**config.mk**
```make
export PLATFORM = ihp-sg13g2
export DESIGN_NAME = ex_div
export DESIGN_NICKNAME = d
export VERILOG_FILES = /design/src/rtl/ex_div_pkg.sv /design/src/rtl/ex_div.sv
export SDC_FILE = /design/constraint.sdc
export NUM_CORES = 1
export LEC_CHECK = 0
export ABC_AREA = 1
export BUFFER_PORTS_ARGS = -buffer_cell sg13g2_buf_2
export CELL_PAD_IN_SITES_DETAIL_PLACEMENT = 1
export CELL_PAD_IN_SITES_GLOBAL_PLACEMENT = 1
export CORE_UTILIZATION = 40
export CTS_CLUSTER_DIAMETER = 60
export DETAILED_ROUTE_END_ITERATION = 10
export GPL_ROUTABILITY_DRIVEN = 0
export PLACE_DENSITY_LB_ADDON = 0.25
export SYNTH_ARGS = -nofsm -noshare
export SYNTH_HDL_FRONTEND = slang
export SYNTH_SLANG_ARGS = --single-unit
```
**constraint.sdc**
```tcl
create_clock -name clk -period 7.4 [get_ports clk]
set_input_delay 1.11 -clock clk [delete_from_list [all_inputs] [get_ports clk]]
set_output_delay 1.11 -clock clk [all_outputs]
set_load 0.05 [all_outputs]
```
**src/rtl/ex_div_pkg.sv**
```systemverilog
// Shared definitions for the EX-stage iterative divider.
package ex_div_pkg;

  localparam int unsigned DIV_CYCLES = 32;

  // ALU operation codes that EX decodes into start/signed_div.
  localparam int unsigned ALUOP_W = 8;
  localparam logic [ALUOP_W-1:0] EXE_DIV_OP  = 8'b0001_1010;
  localparam logic [ALUOP_W-1:0] EXE_DIVU_OP = 8'b0001_1011;

  typedef enum logic [1:0] {
    DIV_IDLE      = 2'b00,
    DIV_BUSY      = 2'b01,
    DIV_DONE      = 2'b10,
    DIV_ZERO_DONE = 2'b11
  } div_state_e;

endpackage

```
**src/rtl/ex_div.sv**
```systemverilog
// Iterative radix-2 restoring divider for DIV/DIVU.
// Produces {remainder, quotient} and holds EX via stall_req while busy.
module ex_div
  import ex_div_pkg::*;
#(
  parameter int unsigned WIDTH = DIV_CYCLES
) (
  input  logic               clk,
  input  logic               rst,
  input  logic               start,
  input  logic               signed_div,
  input  logic [WIDTH-1:0]   opv1,
  input  logic [WIDTH-1:0]   opv2,
  input  logic               annul,
  output logic [2*WIDTH-1:0] result,
  output logic               ready,
  output logic               stall_req
);

  localparam int unsigned CNT_W = $clog2(WIDTH + 1);
  localparam logic [CNT_W-1:0] LAST_STEP = CNT_W'(WIDTH - 1);

  div_state_e       state_q, state_d;
  logic [CNT_W-1:0] cnt_q;
  logic [WIDTH-1:0] dvd_q;
  logic [WIDTH-1:0] dvs_q;
  logic [WIDTH-1:0] rem_q;
  logic             quo_neg_q;
  logic             rem_neg_q;

  logic             op1_neg_c, op2_neg_c, divisor_zero_c;
  logic [WIDTH-1:0] abs1_c, abs2_c;
  logic [WIDTH:0]   shifted_rem_c, trial_c;
  logic [WIDTH-1:0] rem_nxt_c, quo_nxt_c;
  logic [WIDTH-1:0] quo_fix_c, rem_fix_c;

  // Operand magnitudes for the signed case.
  always_comb begin
    op1_neg_c      = signed_div & opv1[WIDTH-1];
    op2_neg_c      = signed_div & opv2[WIDTH-1];
    abs1_c         = op1_neg_c ? (~opv1 + WIDTH'(1)) : opv1;
    abs2_c         = op2_neg_c ? (~opv2 + WIDTH'(1)) : opv2;
    divisor_zero_c = (opv2 == '0);
  end

  // One restoring step: shift, trial subtract on WIDTH+1 bits, keep if non-negative.
  always_comb begin
    shifted_rem_c = {rem_q, dvd_q[WIDTH-1]};
    trial_c       = shifted_rem_c - {1'b0, dvs_q};
    rem_nxt_c     = trial_c[WIDTH] ? shifted_rem_c[WIDTH-1:0] : trial_c[WIDTH-1:0];
    quo_nxt_c     = {dvd_q[WIDTH-2:0], ~trial_c[WIDTH]};
    quo_fix_c     = quo_neg_q ? (WIDTH'(0) - quo_nxt_c) : quo_nxt_c;
    rem_fix_c     = rem_neg_q ? (WIDTH'(0) - rem_nxt_c) : rem_nxt_c;
  end

  // Next-state selection; annul overrides everything.
  always_comb begin
    state_d = state_q;
    case (state_q)
      DIV_IDLE: begin
        if (start) state_d = divisor_zero_c ? DIV_ZERO_DONE : DIV_BUSY;
      end
      DIV_BUSY: begin
        if (cnt_q == LAST_STEP) state_d = DIV_DONE;
      end
      DIV_DONE:      state_d = DIV_IDLE;
      DIV_ZERO_DONE: state_d = DIV_IDLE;
      default:       state_d = DIV_IDLE;
    endcase
    if (annul) state_d = DIV_IDLE;
  end

  // State register.
  always_ff @(posedge clk or negedge rst) begin
    if (!rst) state_q <= DIV_IDLE;
    else      state_q <= state_d;
  end

  // Datapath and registered outputs; result/ready are only live in DONE/ZERO_DONE.
  always_ff @(posedge clk or negedge rst) begin
    if (!rst) begin
      cnt_q     <= '0;
      dvd_q     <= '0;
      dvs_q     <= '0;
      rem_q     <= '0;
      quo_neg_q <= 1'b0;
      rem_neg_q <= 1'b0;
      result    <= '0;
      ready     <= 1'b0;
    end else begin
      result <= '0;
      ready  <= 1'b0;
      if (annul) begin
        cnt_q <= '0;
      end else begin
        case (state_q)
          DIV_IDLE: begin
            if (start && !divisor_zero_c) begin
              dvd_q     <= abs1_c;
              dvs_q     <= abs2_c;
              rem_q     <= '0;
              quo_neg_q <= op1_neg_c ^ op2_neg_c;
              rem_neg_q <= op1_neg_c;
              cnt_q     <= '0;
            end else if (start) begin
              ready <= 1'b1;
            end
          end
          DIV_BUSY: begin
            rem_q <= rem_nxt_c;
            dvd_q <= quo_nxt_c;
            cnt_q <= cnt_q + CNT_W'(1);
            if (cnt_q == LAST_STEP) begin
              ready  <= 1'b1;
              result <= {rem_fix_c, quo_fix_c};
            end
          end
          default: ;
        endcase
      end
    end
  end

  // Hold ID/EX while a requested divide has not yet produced its result.
  assign stall_req = rst & start & ~ready & ~annul;

endmodule

```
==> metrics.csv, run 1 <==
metric;value;unit
Clk pin slew, worst setup/hold paths;30;ps
crit start category;input port;
cell count after synthesis;1402;
Final Cycle Share;0.714;
net load switching power;1.19;mW
crit path max fanout;7;
Min-Delay Path Class;reg2reg;
Yosys warnings;1;
wirelength, routed;43.8;mm
Root Buffer;buf_8;
WP data required;7640;ps
Area Growth Syn to Fin;15.8;%
syn_nets;1471;
CTS tree;done;
via count;9775;
row cnt;57;
status;finished with violations;
Pint;2.50;mW
cell at the slowest stage of the critical path;buf_1;
Worst Skew;7.80;ps
Setup crit end kind;flip-flop;
die width;253;um
vias in the first global route;10379;
top cells by area, synth;dfrbpq_1 (44%), o21ai_1 (8.2%), nand2_1 (7.6%);
vias per cell;5.97;
wire length per cell;26.8;um
cts hold-fix bufs;0;
Max-Cap Viols;0;
Core Box Area;46800;um2
Routed Antenna Nets;0;
WS Path Type;in2reg;
CP dominant cell by count;nor2_1;
syn_area_per_cell;13.6;um2
max-fanout violation count;1;
count of final hold-check violations;0;
Relative slew margins;0.815;
Final Max Slew Viols;0;
Seq/Total Area, Yosys;0.440;
PostCTS Resize Cnt;0;
clock power share;0.262;
Residual DRC;0;
Worst-Margin Slew;464;ps
H-tree levels;5;
Gate power share;0.326;
# diodes;0;
dominant synthesized flop cell;dfrbpq_1;
Tmin final;5290;ps
die area;64100;um2
Yosys cell types;32;
Starting Density;0.406;
max incr delay on CP;180;ps
Mapped Area;19000;um2
drt initial violations;502;
Core Util, Final;0.470;
All-Layer GR Usage;0.0904;
switch share;0.322;
DP Wirelength;34.9;mm
Ports;135;
synthesis-stage register bit count;171;
final setup fails;0;
Synth top cells by count;nand2_1 (200), o21ai_1 (173), dfrbpq_1 (171), inv_1 (157), nor2_1 (146);
first-pass GRT wire length;69.4;mm
Arr. time, crit path;5530;ps
RSZ-0062 raised after global routing;false;
Skew-Pair Late Insertion Delay;380;ps
Sink Count;171;
hold path depth;2;
most frequent cell after synthesis;nand2_1;
IO Port Bufs;134;
fraction of layout cells with a size suffix above 1;0.136;
CTS Buf Count;49;
CTS Buffer Depth;3;
initial antenna violation count;0;
Peak VDD IR;0.00584;V
DR pass1 iterations;4;
nets@finish;1696;
Flop pwr share;0.412;
Pleak;1500;nW
cell taking the most area after synthesis;dfrbpq_1;
Reg2Reg Depth;46;
Hold WS;287;ps
Max Freq;0.189;GHz
post-synth top area share;0.440;
# Taps;0;
Setup Buffers After CTS;0;
Congestion Overflow GR;0;
DIE HEIGHT;253;um
PD cells;168;nW/um2
setup TNS;0;ps
failing checks;fanout limit;
largest net degree at the start of global routing;17;
[worst paths after layout]
kind | startpoint | endpoint | slack, ps
hold reg to reg | dvs_q[20]$_DFFE_PN0P_ | dvs_q[20]$_DFFE_PN0P_ | 290
hold / removal | dvs_q[20]$_DFFE_PN0P_ | dvs_q[20]$_DFFE_PN0P_ | 290
max in group asynchronous | rst | dvs_q[17]$_DFFE_PN0P_ | 5150
setup / recovery | opv2[0] | dvs_q[20]$_DFFE_PN0P_ | 2110
min in group asynchronous | rst | result[16]$_DFF_PN0_ | 990
setup reg to reg | dvd_q[31]$_DFFE_PN0P_ | result[57]$_DFF_PN0_ | 2450
[cell families (layout without fill, tap and decap cells)]
family | count (synthesis) | after routing | share of synthesized area
xor gates and xnor gates | 53 | 53 | 0.0404
DFF | 171 | 171 | 0.440
buffers and inverters | 222 | 456 | 0.0740
muxes | 4 | 4 | 0.00381
AOI/OAI and AO/OA | 353 | 353 | 0.178
and+or+nand+nor | 599 | 599 | 0.264
[area by class of cell]
cell class,instances,area (um2)
Inverter,160,887
Fill cell,3437,24800
Sequential cell,171,8380
Clock buffer,49,1500
Timing Repair Buffer,236,1960
Clock inverter,11,59.9
Multi-Input combinational cell,1009,9240
[critical path, delay by kind of cell]
kind | cells | cell delay [ps]
AOI/OAI and AO/OA | 1 | 40
buffers and inverters | 12 | 1230
and+or+nand+nor | 28 | 3150
[state kept, by name, summed over array words and instances (netlist names), 2 cells and up]
signal / flops
result: 64
dvd_q: 32
dvs_q: 32
rem_q: 32
cnt_q: 6
state_q: 2
[per-stage QoR]
stage / total power [mW] / area [um2] / setup slack [ps] / cells
floorplan: 2.45 / 19000 / 3040 / 1402
detailed placement: 2.72 / 20500 / 1720 / 1576
global placement: 2.67 / 20500 / 1870 / 1576
CTS: 3.70 / 22000 / 2080 / 1636
global route: 3.92 / 22000 / 1420 / 1636
finish: 3.69 / 22000 / 2110 / 1636
[power groups by stage]
| stage | clock, mW | combinational, mW | sequential (mW) |
|---|---|---|---|
| finish | 0.968 | 1.20 | 1.52 |
| floorplan | 0 | 0.953 | 1.50 |
| global route | 1.02 | 1.37 | 1.53 |
| global placement | 0 | 1.15 | 1.53 |
| detailed placement | 0 | 1.19 | 1.53 |
| CTS | 0.978 | 1.20 | 1.52 |
[cells in the final DEF (no fill, tap or decap)]
master    synthesis  final
inv_2             2      2
inv_1           157    168
inv_8             1      1
nand3b_1         14     14
nand3_1          36     36
nor2_1          146    146
a21oi_1         142    142
nand2_1         200    200
nand2_2          23     23
nor2_2            7      7
dfrbpq_1        171    171
nor3_2            5      5
o21ai_1         173    173
and3_1           13     13
or3_1             1      1
nor2b_1          22     22
buf_2            13    134
xor2_1           24     24
buf_1            45    102
and2_1           18     18
a22oi_1           2      2
buf_16            0     16
a21oi_2           2      2
nand2b_1         46     46
nand4_1          12     12
a221oi_1         21     21
or2_1             4      4
buf_8             2     33
a21o_1           13     13
mux2_1            4      4
nor3_1           52     52
xnor2_1          29     29
[per-layer routing]
| metal | up-vias | routed length [um] | GRT usage | share of wire |
|---|---|---|---|---|
| Metal5 | - | 0 | 0 | 0 |
| Metal2 | 4499 | 24100 | 0.228 | 0.55 |
| Metal1 | 5199 | - | - | - |
| Metal3 | 77 | 19200 | 0.142 | 0.44 |
| Metal4 | 0 | 475 | 0.000269 | 0.011 |
Power figures use the tool's default switching activity.
==> run 2: changes to the inputs <==
==> constraint.sdc (replaced) <==
create_clock -name clk -period 4.8 [get_ports clk]
set_input_delay 0.72 -clock clk [delete_from_list [all_inputs] [get_ports clk]]
set_output_delay 0.72 -clock clk [all_outputs]
set_load 0.05 [all_outputs]
==> metrics.csv, run 2 (synthesis gave the netlist of run 1 again) <==
metric;value;unit;change
Setup crit end kind;flip-flop;;unchanged
Residual DRC;0;;unchanged
net load switching power;1.91;mW;was 1.19 mW
Worst-Margin Slew;394;ps;was 464 ps
Final Max Slew Viols;0;;unchanged
count of final hold-check violations;0;;unchanged
Area Growth Syn to Fin;19.3;%;was 15.8%
CTS Buf Count;49;;unchanged
Gate power share;0.352;;was 0.326
via count;10027;;was 9775
Worst Skew;11.3;ps;was 7.80 ps
initial antenna violation count;0;;unchanged
DIE HEIGHT;253;um;unchanged
Starting Density;0.406;;unchanged
Tmin final;4470;ps;
non-filler cells, final;1691;;was 1636
WS Path Type;reg2reg;;was in2reg
drt initial violations;421;;was 502
cts hold-fix bufs;0;;unchanged
die width;253;um;unchanged
row cnt;57;;unchanged
WP buf/inv;5;;was 12
status;finished with violations;;unchanged
Max-Cap Viols;0;;unchanged
All-Layer GR Usage;0.0906;;was 0.0904
crit start category;flip-flop;;was input port
WP data required;5030;ps;was 7640 ps
crit path max fanout;5;;was 7
die area;64100;um2;unchanged
# Taps;0;;unchanged
Max Freq;0.224;GHz;
largest net degree at the start of global routing;17;;unchanged
Pint;3.99;mW;was 2.50 mW
worst setup margin;331;ps;was 2110 ps
Fill cells;3374;;was 3437
DR pass1 iterations;4;;unchanged
fraction of layout cells with a size suffix above 1;0.161;;was 0.136
RSZ-0062 raised after global routing;true;;was false
Sink Count;171;;unchanged
final setup fails;0;;unchanged
PD cells;260;nW/um2;was 168 nW/um2
H-tree levels;5;;unchanged
cell family with most CP delay;simple AND/OR/NAND/NOR gates;;unchanged
Arr. time, crit path;4700;ps;was 5530 ps
Routed Antenna Nets;0;;unchanged
pre-CTS setup slack;-109;ps;was 1720 ps
Peak VDD IR;0.0125;V;was 0.00584 V
Relative slew margins;0.843;;was 0.815
max incr delay on CP;190;ps;was 180 ps
max reg flops;64;;unchanged
CP dominant cell by count;nand2_2;;was nor2_1
failing checks;fanout limit;;unchanged
Final Cycle Share;0.931;;
Core Box Area;46800;um2;unchanged
IO Port Bufs;134;;unchanged
post-route design area;22700;um2;was 22000 um2
first-pass GRT wire length;69.7;mm;was 69.4 mm
Pleak;1460;nW;was 1500 nW
# diodes;0;;unchanged
Congestion Overflow GR;0;;unchanged
Clk pin slew, worst setup/hold paths;30;ps;about the same
most common library cell in the layout ignoring fill and taps;nand2_1;;unchanged
Post-Place Cell Area;20700;um2;was 20500 um2
Min-Delay Path Class;reg2reg;;unchanged
most frequent cells in the layout;nand2_1 (195), o21ai_1 (173), dfrbpq_1 (169), inv_1 (168), buf_2 (151);;was nand2_1 (200), o21ai_1 (173), dfrbpq_1 (171), inv_1 (168), nor2_1 (146)
Ports;135;;unchanged
placed insts;1594;;was 1576
Root Buffer;buf_8;;unchanged
wire length per cell;26.6;um;was 26.8 um
max-fanout violation count;1;;unchanged
vias in the first global route;10555;;was 10379
largest reg by FF count;result;;unchanged
cell at the slowest stage of the critical path;dfrbpq_2;;was buf_1
Skew-Pair Late Insertion Delay;380;ps;about the same
vias per cell;5.93;;was 5.97
nets@finish;1751;;was 1696
Flop pwr share;0.397;;was 0.412
wirelength, routed;44.9;mm;was 43.8 mm
switch share;0.324;;was 0.322
Tot Pwr;5.91;mW;was 3.69 mW
CTS Buffer Depth;3;;unchanged
CTS tree;done;;unchanged
clock power share;0.252;;was 0.262
DP Wirelength;34.9;mm;about the same
==> run 2: changes by cell type in the layout (fill, tap and decap cells not counted), moves of 5 or more <==
cell / before / now
nor3_2: 5 / 14
buf_4: 0 / 5
nand2_1: 200 / 195
nand2_2: 23 / 28
buf_1: 102 / 129
buf_8: 33 / 39
buf_2: 134 / 151
nor3_1: 52 / 43
==> run 2: final timing paths <==
check / slack (ps) / startpoint / cells after the start / end
worst max register to register: 330 / dvs_q[0]$_DFFE_PN0P_ / 47 / result[59]$_DFF_PN0_
worst max-delay path: 330 / dvs_q[0]$_DFFE_PN0P_ / 47 / result[59]$_DFF_PN0_
max in group asynchronous: 3030 / rst / 6 / result[33]$_DFF_PN0_
worst min register to register: 290 / dvs_q[29]$_DFFE_PN0P_ / 2 / dvs_q[29]$_DFFE_PN0P_
min in group asynchronous: 580 / rst / 1 / result[22]$_DFF_PN0_
worst min-delay path: 290 / dvs_q[29]$_DFFE_PN0P_ / 2 / dvs_q[29]$_DFFE_PN0P_
==> run 2: power groups by stage <==
stage	logic (mW)	clock network [mW]	registers [mW]
after CTS	1.91	1.51	2.34
final	2.08	1.49	2.34
after global placement	1.81	0	2.35
after global routing	2.33	1.57	2.36
after floorplan	1.47	0	2.31
after detailed placement	1.88	0	2.35
==> run 2: per-layer routing <==
layer / track usage / up-vias / routed length (um)
Metal1: - / 5308 / -
Metal2: 0.225 / 4616 / 24600
Metal3: 0.145 / 103 / 19600
Metal4: 0 / 0 / 648
Metal5: 0 / - / 0
==> run 2: layout make-up <==
| type | count | area [um2] | area share |
|---|---|---|---|
| inverters | 160 | 887 | 0.0391 |
| clock buffers | 49 | 1500 | 0.0663 |
| repair buffers | 291 | 2520 | 0.111 |
| clock inverters | 11 | 59.9 | 0.00264 |
| flip-flops and latches | 171 | 8380 | 0.369 |
| multi-input cells | 1009 | 9340 | 0.412 |
==> run 2: tightest hold or removal path: cells and delay by family (launching register included) <==
kind             cells  cell delay, ps
flip-flops           1             170
AND/OR/NAND/NOR      1              40
AO/OA/AOI/OAI        1              40
==> run 2: metrics by stage <==
step	hold slack (ps)	TNS, ps	utilization
floorplan	262	0	-
global placement	274	0	0.441
detailed placement	282	-3050	0.441
CTS	291	0	0.475
global route	306	-715	0.484
finish	288	0	0.484
==> run 2: what timing repair did <==
item,CTS,global route
gates resized for setup,1,36
setup buffers,1,36
pin swaps,1,16
endpoints found under the setup margin,8,121
